**src/rtl/seg_scan_pkg.sv**
```systemverilog
// seg_scan_pkg: shared state type, blanking constants and digit-enable helper for the segment scanner
package seg_scan_pkg;
  typedef enum logic {S_BLANK, S_ON} state_t;
  localparam logic [6:0] SEG_BLANK = 7'h7F;
  localparam logic [3:0] AN_OFF = 4'hF;
  localparam int NUM_DIGITS = 4;
  function automatic logic [3:0] an_sel(input logic [1:0] d);
    return ~(4'b0001 << d);
  endfunction
endpackage

```
**src/rtl/scan_tick_gen.sv**
```systemverilog
// scan_tick_gen: per-slot tick counter with blank-end, next-to-last and slot-end strobes
module scan_tick_gen #(
  parameter int DIGIT_TICKS = 12500,
  parameter int BLANK_TICKS = 500
) (
  input  logic CLOCK_50,
  input  logic resetn,
  output logic blank_done,
  output logic slot_near,
  output logic slot_done
);
  localparam int W = $clog2(DIGIT_TICKS);
  logic [W-1:0] cnt;
  assign blank_done = cnt == W'(BLANK_TICKS - 1);
  assign slot_near = cnt == W'(DIGIT_TICKS - 2);
  assign slot_done = cnt == W'(DIGIT_TICKS - 1);
  always_ff @(posedge CLOCK_50 or negedge resetn)
    if (!resetn) cnt <= '0;
    else cnt <= slot_done ? '0 : cnt + 1'b1;
endmodule

```
**src/rtl/seg_scan_driver.sv**
```systemverilog
// seg_scan_driver: 4-digit multiplexed 7-segment scanner with blanking and frame-synchronous pattern loading
// Optional SEG_SCAN_BRIGHTNESS_PWM_EN adds a brightness input that PWM-gates the digit enables.
module seg_scan_driver
  import seg_scan_pkg::*;
#(
  parameter int DIGIT_TICKS = 12500,
  parameter int BLANK_TICKS = 500
) (
  input  logic       CLOCK_50,
  input  logic       resetn,
`ifdef SEG_SCAN_BRIGHTNESS_PWM_EN
  input  logic [3:0] brightness,
`endif
  input  logic       load_valid,
  output logic       load_ready,
  input  logic [6:0] pat0,
  input  logic [6:0] pat1,
  input  logic [6:0] pat2,
  input  logic [6:0] pat3,
  output logic [6:0] SEG,
  output logic [3:0] AN,
  output logic       frame_tick
);
  state_t state, state_n;
  logic [1:0] digit, digit_n;
  logic [NUM_DIGITS-1:0][6:0] disp, shadow;
  logic blank_done, slot_near, slot_done, en;
  scan_tick_gen #(.DIGIT_TICKS(DIGIT_TICKS), .BLANK_TICKS(BLANK_TICKS)) u_tick (
    .CLOCK_50  (CLOCK_50),
    .resetn    (resetn),
    .blank_done(blank_done),
    .slot_near (slot_near),
    .slot_done (slot_done)
  );
`ifdef SEG_SCAN_BRIGHTNESS_PWM_EN
  logic [3:0] pwm_cnt;
  always_ff @(posedge CLOCK_50 or negedge resetn)
    if (!resetn) pwm_cnt <= '0;
    else pwm_cnt <= pwm_cnt + 4'd1;
  // outputs are registered, so gate on the value the PWM counter will hold next cycle
  assign en = 4'(pwm_cnt + 4'd1) <= brightness;
`else
  assign en = 1'b1;
`endif
  always_comb begin
    state_n = state == S_BLANK ? (blank_done ? S_ON : S_BLANK) : (slot_done ? S_BLANK : S_ON);
    digit_n = state == S_ON && slot_done ? digit + 2'd1 : digit;
  end
  always_ff @(posedge CLOCK_50 or negedge resetn)
    if (!resetn) begin
      state      <= S_BLANK;
      digit      <= '0;
      disp       <= {NUM_DIGITS{SEG_BLANK}};
      shadow     <= {NUM_DIGITS{SEG_BLANK}};
      load_ready <= 1'b1;
      SEG        <= SEG_BLANK;
      AN         <= AN_OFF;
      frame_tick <= 1'b0;
    end else begin
      state      <= state_n;
      digit      <= digit_n;
      SEG        <= state_n == S_ON ? disp[digit_n] : SEG_BLANK;
      AN         <= state_n == S_ON && en ? an_sel(digit_n) : AN_OFF;
      frame_tick <= digit == 2'(NUM_DIGITS - 1) && slot_near;
      // a transfer landing on the frame boundary fills the shadow and waits a whole frame
      if (load_valid && load_ready) begin
        shadow     <= {pat3, pat2, pat1, pat0};
        load_ready <= 1'b0;
      end else if (frame_tick && !load_ready) begin
        disp       <= shadow;
        load_ready <= 1'b1;
      end
    end
endmodule

```
**config.mk**
```make
export PLATFORM = asap7
export DESIGN_NAME = seg_scan_driver
export DESIGN_NICKNAME = d
export VERILOG_FILES = /design/src/rtl/seg_scan_pkg.sv /design/src/rtl/scan_tick_gen.sv /design/src/rtl/seg_scan_driver.sv
export SDC_FILE = /design/constraint.sdc
export NUM_CORES = 1
export LEC_CHECK = 0
export BUFFER_PORTS_ARGS = -buffer_cell BUFx2_ASAP7_75t_R
export CORE_MARGIN = 2
export CORE_UTILIZATION = 45
export CORNER = WC
export CTS_CLUSTER_DIAMETER = 8
export DETAILED_ROUTE_END_ITERATION = 8
export GPL_TIMING_DRIVEN = 0
export PLACE_DENSITY = 0.65
export SETUP_SLACK_MARGIN = 30.0
export SYNTH_ARGS = -nofsm -noshare
export SYNTH_HDL_FRONTEND = slang
export SYNTH_SLANG_ARGS = --single-unit
```
**constraint.sdc**
```tcl
# times in ps, capacitances in fF
create_clock -name CLOCK_50 -period 1295 [get_ports CLOCK_50]
set_input_delay 259 -clock CLOCK_50 [delete_from_list [all_inputs] [get_ports CLOCK_50]]
set_output_delay 259 -clock CLOCK_50 [all_outputs]
set_load 5 [all_outputs]
```
**asap7_excerpts/config.mk**
```make
# Excerpt of asap7/config.mk
# The design's config.mk overrides what is set with ?=.
export DONT_USE_CELLS          = *x1p*_ASAP7* *xp*_ASAP7*
export DONT_USE_CELLS          += SDF* ICG*
export IO_PLACER_H             ?= M4
export IO_PLACER_V             ?= M5
export PLACE_DENSITY ?= 0.60
export MIN_ROUTING_LAYER       ?= M2
export MIN_CLK_ROUTING_LAYER   ?= M4
export MAX_ROUTING_LAYER       ?= M7
```
**asap7_excerpts/tech.lef**
```lef
# Excerpt of asap7/lef/asap7_tech_1x_201209.lef
LAYER M1
  TYPE ROUTING ;
  DIRECTION VERTICAL ;
  PITCH 0.036 ;
  WIDTH 0.018 ;
END M1
LAYER M2
  TYPE ROUTING ;
  DIRECTION HORIZONTAL ;
  WIDTH 0.018 ;
  PITCH 0.045 0.036 ;
END M2
LAYER M3
  TYPE ROUTING ;
  DIRECTION VERTICAL ;
  PITCH 0.036 ;
  WIDTH 0.018 ;
END M3
LAYER M4
  TYPE ROUTING ;
  DIRECTION HORIZONTAL ;
  PITCH 0.048 ;
  WIDTH 0.024 ;
END M4
LAYER M5
  TYPE ROUTING ;
  DIRECTION VERTICAL ;
  PITCH 0.048 ;
  WIDTH 0.024 ;
END M5
LAYER M6
  TYPE ROUTING ;
  DIRECTION HORIZONTAL ;
  PITCH 0.064 ;
  WIDTH 0.032 ;
END M6
LAYER M7
  TYPE ROUTING ;
  DIRECTION VERTICAL ;
  PITCH 0.064 ;
  WIDTH 0.032 ;
  TYPE ROUTING ;
  DIRECTION VERTICAL ;
END M7
# Excerpt of asap7/lef/asap7sc7p5t_28_R_1x_220121a.lef
SITE asap7sc7p5t
  CLASS CORE ;
  SIZE 0.054 BY 0.270 ;
END asap7sc7p5t
```
**asap7_excerpts/setRC.tcl**
```tcl
# Excerpt of asap7/setRC.tcl
# kohm/um and fF/um, for estimates until the routed wires are extracted.
set_layer_rc -layer M2 -resistance 4.62311E-02 -capacitance 1.84542E-01
set_layer_rc -layer M3 -resistance 3.63251E-02 -capacitance 1.53955E-01
set_layer_rc -layer M4 -resistance 2.03083E-02 -capacitance 1.89434E-01
set_layer_rc -layer M5 -resistance 1.93005E-02 -capacitance 1.71593E-01
set_layer_rc -layer M6 -resistance 1.18619E-02 -capacitance 1.76146E-01
set_layer_rc -layer M7 -resistance 1.25311E-02 -capacitance 1.47030E-01
set_wire_rc -signal -resistance 3.23151E-02 -capacitance 1.73323E-01
set_wire_rc -clock -resistance 5.13971E-02 -capacitance 1.44549E-01
```
**asap7_excerpts/cells.lib**
```liberty
/* Excerpt of the cell library that the flow read, with its values unchanged. It holds, for a
   selection of cell families, the type with the most instances after synthesis. It also covers part
   of the worst setup path after synthesis. Some of that path's arcs have their delay table, with
   only the index points near the path's slews and loads. Of an arc's conditions, only those that
   set its delay on the path are kept. Further tables are examples, with their first few index
   points only. All files have the units and conditions of the first. Other cells, attributes and
   tables are omitted. */
/* asap7/lib/NLDM/asap7sc7p5t_AO_RVT_SS_nldm_211120.lib.gz */
library (asap7sc7p5t_AO_RVT_SS_nldm_211120) {
  delay_model : table_lookup;
  capacitive_load_unit (1,ff);
  leakage_power_unit : "1pW";
  time_unit : "1ps";
  voltage_unit : "1V";
  input_threshold_pct_fall : 50;
  input_threshold_pct_rise : 50;
  nom_temperature : 100;
  nom_voltage : 0.63;
  output_threshold_pct_fall : 50;
  output_threshold_pct_rise : 50;
  slew_lower_threshold_pct_fall : 10;
  slew_lower_threshold_pct_rise : 10;
  slew_upper_threshold_pct_fall : 90;
  slew_upper_threshold_pct_rise : 90;
  operating_conditions (PVT_0P63V_100C) {
    process : 1;
    temperature : 100;
    voltage : 0.63;
  }
  cell (AO21x1_ASAP7_75t_R) {
    area : 0.08748;
    leakage_power () {
      value : 1595.57;
    }
    pin (Y) {
      direction : output;
      function : "(A1 * A2) + (B)";
    }
    pin (A1) {
      direction : input;
      capacitance : 0.514506;
    }
    pin (A2) {
      direction : input;
      capacitance : 0.528252;
    }
    pin (B) {
      direction : input;
      capacitance : 0.529141;
    }
  }
}
/* asap7/lib/NLDM/asap7sc7p5t_SEQ_RVT_SS_nldm_220123.lib */
library (asap7sc7p5t_SEQ_RVT_SS_nldm_220123) {
  lu_table_template (delay_template_7x7) {
    variable_1 : input_net_transition;
    variable_2 : total_output_net_capacitance;
  }
  power_lut_template (passive_power_template_7x1) {
    variable_1 : input_transition_time;
  }
  cell (DFFASRHQNx1_ASAP7_75t_R) {
    area : 0.37908;
    leakage_power () {
      value : 4004.39;
    }
    pin (QN) {
      direction : output;
      function : "IQN";
      timing () {
        related_pin : "CLK";
        timing_sense : non_unate;
        timing_type : rising_edge;
        cell_fall (delay_template_7x7) {
          index_1 ("5, 10");
          index_2 ("1.44, 2.88, 5.76");
          values ( \
            "89.6984, 103.894, 124.444", \
            "91.5516, 105.75, 126.286" \
          );
        }
      }
    }
    pin (CLK) {
      direction : input;
      capacitance : 0.433982;
      internal_power () {
        when : "(!D * !RESETN * !SETN * !QN)";
        rise_power (passive_power_template_7x1) {
          index_1 ("5, 10");
          values ( \
            "0.212268, 0.210696" \
          );
        }
      }
    }
    pin (D) {
      direction : input;
      capacitance : 0.527811;
    }
    pin (RESETN) {
      direction : input;
      capacitance : 0.704025;
    }
    pin (SETN) {
      direction : input;
      capacitance : 1.02641;
    }
    ff (IQN,IQNN) {
      clear : "!SETN";
      clocked_on : "CLK";
      next_state : "!D";
      preset : "!RESETN";
    }
  }
}
/* asap7/lib/NLDM/asap7sc7p5t_SIMPLE_RVT_SS_nldm_211120.lib.gz */
library (asap7sc7p5t_SIMPLE_RVT_SS_nldm_211120) {
  lu_table_template (delay_template_7x7_x1) {
    variable_1 : input_net_transition;
    variable_2 : total_output_net_capacitance;
  }
  power_lut_template (power_template_7x7_x1) {
    variable_1 : input_transition_time;
    variable_2 : total_output_net_capacitance;
  }
  cell (AND2x4_ASAP7_75t_R) {
    area : 0.1458;
    pin (Y) {
      direction : output;
      function : "(A * B)";
      timing () {
        related_pin : "B";
        timing_sense : positive_unate;
        timing_type : combinational;
        cell_rise (delay_template_7x7_x1) {
          index_1 ("10, 20, 40");
          index_2 ("2.88, 5.76, 11.52");
          values ( \
            "28.371, 33.9928, 43.9533", \
            "31.7077, 37.3114, 47.2811", \
            "37.8685, 43.4613, 53.421" \
          );
        }
      }
    }
    pin (A) {
      direction : input;
      capacitance : 0.952813;
    }
    pin (B) {
      direction : input;
      capacitance : 0.914873;
    }
  }
  cell (AND3x1_ASAP7_75t_R) {
    area : 0.08748;
    leakage_power () {
      value : 1507.8;
    }
    pin (Y) {
      direction : output;
      function : "(A * B * C)";
    }
    pin (A) {
      direction : input;
      capacitance : 0.548668;
    }
    pin (B) {
      direction : input;
      capacitance : 0.511133;
    }
    pin (C) {
      direction : input;
      capacitance : 0.510343;
    }
  }
  cell (NAND2x1_ASAP7_75t_R) {
    area : 0.08748;
    leakage_power () {
      value : 1019.9;
    }
    pin (Y) {
      direction : output;
      function : "(!A) + (!B)";
      internal_power () {
        related_pin : "B";
        rise_power (power_template_7x7_x1) {
          index_1 ("5, 10");
          index_2 ("0.72, 1.44, 2.88");
          values ( \
            "0.154834, 0.159677, 0.1632", \
            "0.148475, 0.154539, 0.158739" \
          );
        }
      }
    }
    pin (A) {
      direction : input;
      capacitance : 0.924899;
    }
    pin (B) {
      direction : input;
      capacitance : 0.924444;
    }
  }
  cell (NOR2x1_ASAP7_75t_R) {
    area : 0.08748;
    pin (Y) {
      direction : output;
      function : "(!A * !B)";
      timing () {
        related_pin : "B";
        timing_sense : negative_unate;
        timing_type : combinational;
        cell_rise (delay_template_7x7_x1) {
          index_1 ("40, 80");
          index_2 ("0.72, 1.44");
          values ( \
            "20.4932, 26.8619", \
            "25.4163, 33.7926" \
          );
        }
      }
    }
    pin (A) {
      direction : input;
      capacitance : 0.940205;
    }
    pin (B) {
      direction : input;
      capacitance : 0.955654;
    }
  }
  cell (OR3x1_ASAP7_75t_R) {
    area : 0.08748;
    pin (Y) {
      direction : output;
      function : "(A) + (B) + (C)";
      timing () {
        related_pin : "C";
        timing_sense : positive_unate;
        timing_type : combinational;
        cell_fall (delay_template_7x7_x1) {
          index_1 ("20, 40, 80");
          index_2 ("2.88, 5.76");
          values ( \
            "60.8392, 76.32", \
            "64.4735, 79.9924", \
            "70.8082, 86.4769" \
          );
        }
      }
    }
    pin (A) {
      direction : input;
      capacitance : 0.549179;
    }
    pin (B) {
      direction : input;
      capacitance : 0.510903;
    }
    pin (C) {
      direction : input;
      capacitance : 0.511424;
    }
  }
  cell (XNOR2x1_ASAP7_75t_R) {
    area : 0.17496;
    pin (Y) {
      direction : output;
      function : "(A * B) + (!A * !B)";
      timing () {
        related_pin : "B";
        timing_sense : positive_unate;
        timing_type : combinational;
        when : "A";
        cell_rise (delay_template_7x7_x1) {
          index_1 ("10, 20, 40, 80");
          index_2 ("0.72, 1.44");
          values ( \
            "29.1746, 32.4205", \
            "31.7014, 34.9456", \
            "36.5161, 39.725", \
            "44.2024, 47.5741" \
          );
        }
      }
    }
    pin (A) {
      direction : input;
      capacitance : 1.3931;
    }
    pin (B) {
      direction : input;
      capacitance : 1.40192;
    }
  }
}
```
# After elaboration in Yosys (flattened, before gate mapping)
# Cells that the tools add are included.
# word_totals
ff_bits	86
in_bits	31
output_inout_bits	13
wordCells	43
# classes
add_sub_neg	2
order_cmp	1
n_eq_ne	4
shifts	1
n_mux	11
n_bitwise	2
n_reduce_logical	7
# ops
cell	n
== test 14 bit, second input constant	2
adder 14 x 1 -> 14 bit, second input constant	1
binary-select mux 7 bit (select 2 bit)	1
== test 14 x 9 -> 1 bit, second input constant	1
2-to-1 mux 14 bit	1
2-to-1 mux 7 bit	2
2-to-1 mux 1 bit	5
logical AND 1 bit	4
2-to-1 mux 4 bit	1
NOT 4 bit	1
left shift 1 x 2 -> 4 bit, first input constant	1
< comparator 2 x 3 -> 1 bit, second input constant	1
adder 2 x 1 -> 2 bit, second input constant	1
== test 2 bit, second input constant	1
2-to-1 mux 2 bit	1
AND reduction 2 bit	1
nonzero test 2 bit	1
zero test 1 bit	1
NOT 1 bit	1

# Longest topological paths before layout
# logic_depth
word_depth	6
depth_mapped	7
ltp_nobuf	6

# By module
# From an unflattened synthesis, not the netlist that was laid out.
# hier_totals
hier_cells	337
area_unflattened_um2	56.439
# by_module_without_submodules
mod	n_inst	cells_per_inst	area_each_um2	seq_area_each_um2
seg_scan_driver	1	274	46.146	27.294
scan_tick_gen	1	63	10.293	5.307

# Worst setup path after synthesis
# No wires, ideal clock.
# synth_timing
path_kind	reg2reg
start	reg u_tick.cnt[0]
end	reg u_tick.cnt[13]
setup_ps	33.5
t_arrival_ps	469.4
t_required_ps	1261.5
path_slack_ps	792.0
stages_incl_launch_ff	7
n_path_buf	0
period_less_slack_ps	503.0
path_cell_list	DFFASRHQNx1 OR5x2 OR5x1 OR3x1 NOR2x1 XNOR2x1 AND2x4
# synth_via
elab_chain_len	2
elab_cells_between_ends	3
cone_classes	add/sub: 1; eq/ne: 1; mux: 1
# synth_rtl
item	line_no	text
start: declaration	scan_tick_gen.sv:13	logic [W-1:0] cnt;
start signal: assignment	scan_tick_gen.sv:19	else cnt <= slot_done ? '0 : cnt + 1'b1;
adder 14 x 1 -> 14 bit or == test 14 bit (tied branches)	scan_tick_gen.sv:19, scan_tick_gen.sv:16	
2-to-1 mux 14 bit *	scan_tick_gen.sv:19	
# Mark *: on every way between the ends. The rest lies on a longest branch, timed or not.
# A chain may end at the register's enable or synchronous reset.

# Worst setup path after layout
# layout_timing
start	reg frame_tick
end	out frame_tick
# layout_rtl
item	line_no	text
start: declaration	seg_scan_driver.sv:22	output logic frame_tick
start signal: assignment	seg_scan_driver.sv:64	frame_tick <= digit == 2'(NUM_DIGITS - 1) && slot_near;
# No word-level cell between the ends.

# The excerpt's cells in the synthesized netlist
# synth_cells_by_type
cell	n	area_um2
DFFASRHQNx1	86	32.601
NAND2x1	58	5.074
AO21x1	53	4.636
AND3x1	33	2.887
NOR2x1	26	2.274
OR3x1	13	1.137
XNOR2x1	1	0.175
AND2x4	1	0.146
other types (26)	138	13.457
all cells	409	62.388

# Cell delays on the worst setup path before layout
# No wires, ideal clock.
# synth_path_start
path_kind	reg2reg
launch_clk_at_ps	0.0
# synth_path_arcs
cell	pins	edges	in_slew_ps	load_fF	arc_delay_ps	t_out_ps
DFFASRHQNx1	CLK -> QN	rise -> fall	0.0	3.76	108.3	108.3
OR5x2	E -> Y	fall -> fall	68.3	3.64	108.0	216.3
OR5x1	E -> Y	fall -> fall	45.5	2.28	91.1	307.4
OR3x1	C -> Y	fall -> fall	43.1	3.15	66.4	373.8
NOR2x1	B -> Y	fall -> rise	43.5	1.40	27.1	400.9
XNOR2x1	B -> Y	rise -> rise	36.5	0.91	36.5	437.4
AND2x4	B -> Y	rise -> rise	35.9	0.53	32.0	469.4
# synth_path_end
t_arrival_ps	469.4
t_required_ps	1261.5
path_slack_ps	792.0

==> impl_metrics.csv <==
group,metric,value,unit
outcome,outcome,"finished, final reports clean",
timing,setup_viol,0,
detailed_routing,wl_per_cell,1.77,µm
floorplanning,coreArea,136,µm²
global_routing,grt_pass1_vias,3804,
job,cap_violations,0,
floorplanning,start_util,45.9,%
setup_path,r2r_slack,763,ps
power,irDropWorstVdd,545,µV
cts,clk_pin_slew,40,ps
synth,ys_types,34,
placement,dp_hpwl,868,µm
finish,mostFrequentLayoutCells,"DFFASRHQNx1, TIEHIx1, BUFx2, NAND2x1, AO21x1",
cts,holdBufCountCts,0,
synth,synth_top_cell_area_share,52.3,%
global_routing,grt_most_used_layer,"M2",
synth,synthArstFlopShare,100,%
detailed_routing,via_per_inst,6.35,
detailed_routing,postRouteAntennaNets,0,
timing,clock_skew,7.82,ps
timing,finalCriticalPeriod,652,ps
finish,area_growth_syn_to_layout,19.2,%
setup_path,end_kind,"output port",
cts,htreeDepth,3,
min_path,hp-start,"disp[21]",
synth,yosys_warnings,1,
setup_path,crit_arrival,393,ps
synth,syn_area_per_cell,0.153,µm²
floorplanning,fp.dieW,15.8,µm
setup_path,rr_startpoint,"u_tick.cnt[0]",
timing,max_freq,1530,MHz
min_path,hold_class,"reg -> reg",
cts,numCtsBuffers,9,
cts,clk_path_buf_depth,2,
timing,final_hold_viol_count,0,
timing,worst_slack,643,ps
cts,cts.sinks,86,
finish,antenna_cells,0,
cts,clk_latency,96,ps
timing,worst_pin_slew,105,ps
synth,synth-seq-cells,86,
detailed_routing,drt_iter0_drc,143,
finish,fin_util,54.7,%
timing,finalCritPeriodShare,50.4,%
detailed_routing,dr.pass1.iters,2,
global_routing,grt_overflow,0,
timing,grt_setup_unrepaired,"false",
detailed_routing,dr_total_vias,4071,
cts,cts_tree,"built",
global_routing,grtUsagem4,1.90,%
finish,nNetsFinal,581,
timing,hold_ws,94.8,ps
floorplanning,die_area,249,µm²
setup_path,crit_path_start,"frame_tick",
timing,setup-tns-final,0,ps
synth,synth_area_leaders,"DFFASRHQNx1, NAND2x1, AO21x1",
placement,pre_cts_slack,756,ps
global_routing,grt_pass1_wl,1890,µm
global_routing,m3_usage,11.0,%
timing,max_slew_margin,67.3,%
setup_path,worstSetupPathType,"reg -> out",
synth,synthCells,409,
synth,yosysTopAreaCell,"DFFASRHQNx1",
setup_path,startpoint_type,"flop",
setup_path,worstPathRequired,1036,ps
cts,root_buffer,"BUFx4",
power,leakage,879,nW
global_routing,grtUsagem2,13.7,%
global_routing,grt_start_max_net_pins,34,
detailed_routing,wirelength,1130,µm
floorplanning,num_rows,43,
synth,yosysSeqAreaShare,52.3,%
cts,postCtsSetupBuffers,0,
floorplanning,io_pins,44,
timing,final-max-slew-violation-count,0,
power,power_density,1180,nW/µm²
finish,fin_cells,641,
detailed_routing,drc,0,
placement,place_congestion,0.535,
floorplanning,die_h,15.8,µm
finish,drive_above_1_share,22.9,%
setup_path,critical_path.max_fanout,10,
placement,io_buffers,43,
cts,cts_resized,0,
global_routing,grtUsageTotal,5.83,%
placement,dp.cells,625,
synth,ys.flop_type,"DFFASRHQNx1",
synth,syn_area,62.4,µm²
==> registers in the layout, indices dropped and copies added, names as in the netlist <==
register,flops
disp,28
shadow,28
u_tick.cnt,14
SEG,7
AN,4
digit,2
frame_tick,1
load_ready,1
state,1
==> power by group <==
part / total (mW) / internal, mW / switching [mW]
Sequential: 0.0425 / 0.0423 / 0
Clock: 0.0404 / 0.0195 / 0.0209
Combinational: 0.00492 / 0.00139 / 0.00290
Total: 0.0878 / 0.0632 / 0.0238
==> critical path, stage by stage, from the launching register on <==
cell and delay (ps):
DFFASRHQNx1 97, INVx1 32, BUFx2 52, BUFx2 59, BUFx2 55
==> cells by family after synthesis <==
family                    after synthesis  synth area share [%]
buffers and inverters                  52                  5.33
xor gates and xnor gates                9                  2.34
other                                   1                0.0701
and+or+nand+nor                       155                  22.8
AOI/OAI and AO/OA                     106                  17.2
DFF                                    86                  52.3
==> synthesized netlist by cell type (2+ instances only) <==
cell type / n
BUFx2: 17
NAND2x1: 58
DFFASRHQNx1: 86
AND3x1: 33
OA21x2: 12
BUFx5: 2
AND4x1: 3
OR3x1: 13
OR5x2: 2
NOR2x1: 26
INVx1: 29
AND5x1: 2
AND2x2: 2
AO21x1: 53
OAI21x1: 4
OR2x2: 7
XNOR2x2: 4
BUFx6f: 2
AOI21x1: 29
XOR2x2: 4
OA211x2: 7
OR5x1: 2
==> per-layer routing <==
| layer | vias to the layer above | part of all wire [%] | routed length (µm) |
|---|---|---|---|
| M7 | - | 0 | 0 |
| M3 | 186 | 48 | 548 |
| M4 | 32 | 7.6 | 86 |
| M6 | 0 | 0 | 0 |
| M2 | 2291 | 41 | 460 |
| M1 | 1562 | - | - |
| M5 | 0 | 3.4 | 38 |
==> through the flow <==
stage / cell area [µm²] / total power [mW]
after detailed placement: 72.4 / 0.0488
after floorplan: 66.1 / 0.0455
final: 74.4 / 0.0878
after CTS: 74.4 / 0.0885
after global placement: 71.7 / 0.0482
after global routing: 74.4 / 0.0908
==> final cells by class <==
type	instances	area (µm²)
repair buffers	45	3.82
clock buffers	13	1.65
inverters	29	1.27
plain buffers	23	2.06
well taps	86	2.51
multi-input cells	270	26.4
tie cells	86	3.76
clock inverters	3	0.292
flip-flops and latches	86	32.6
fillers	763	61.7
==> path summary, 6_finish.rpt <==
check / cells after the start / to
worst max-delay path: 4 / frame_tick
worst min-delay path: 1 / disp[21]
worst max register to register: 6 / u_tick.cnt[13]
worst min register to register: 1 / disp[21]
max in group asynchronous: 2 / disp[4]
min in group asynchronous: 1 / u_tick.cnt[6]
No activity file was read; power rests on OpenSTA's default activity.
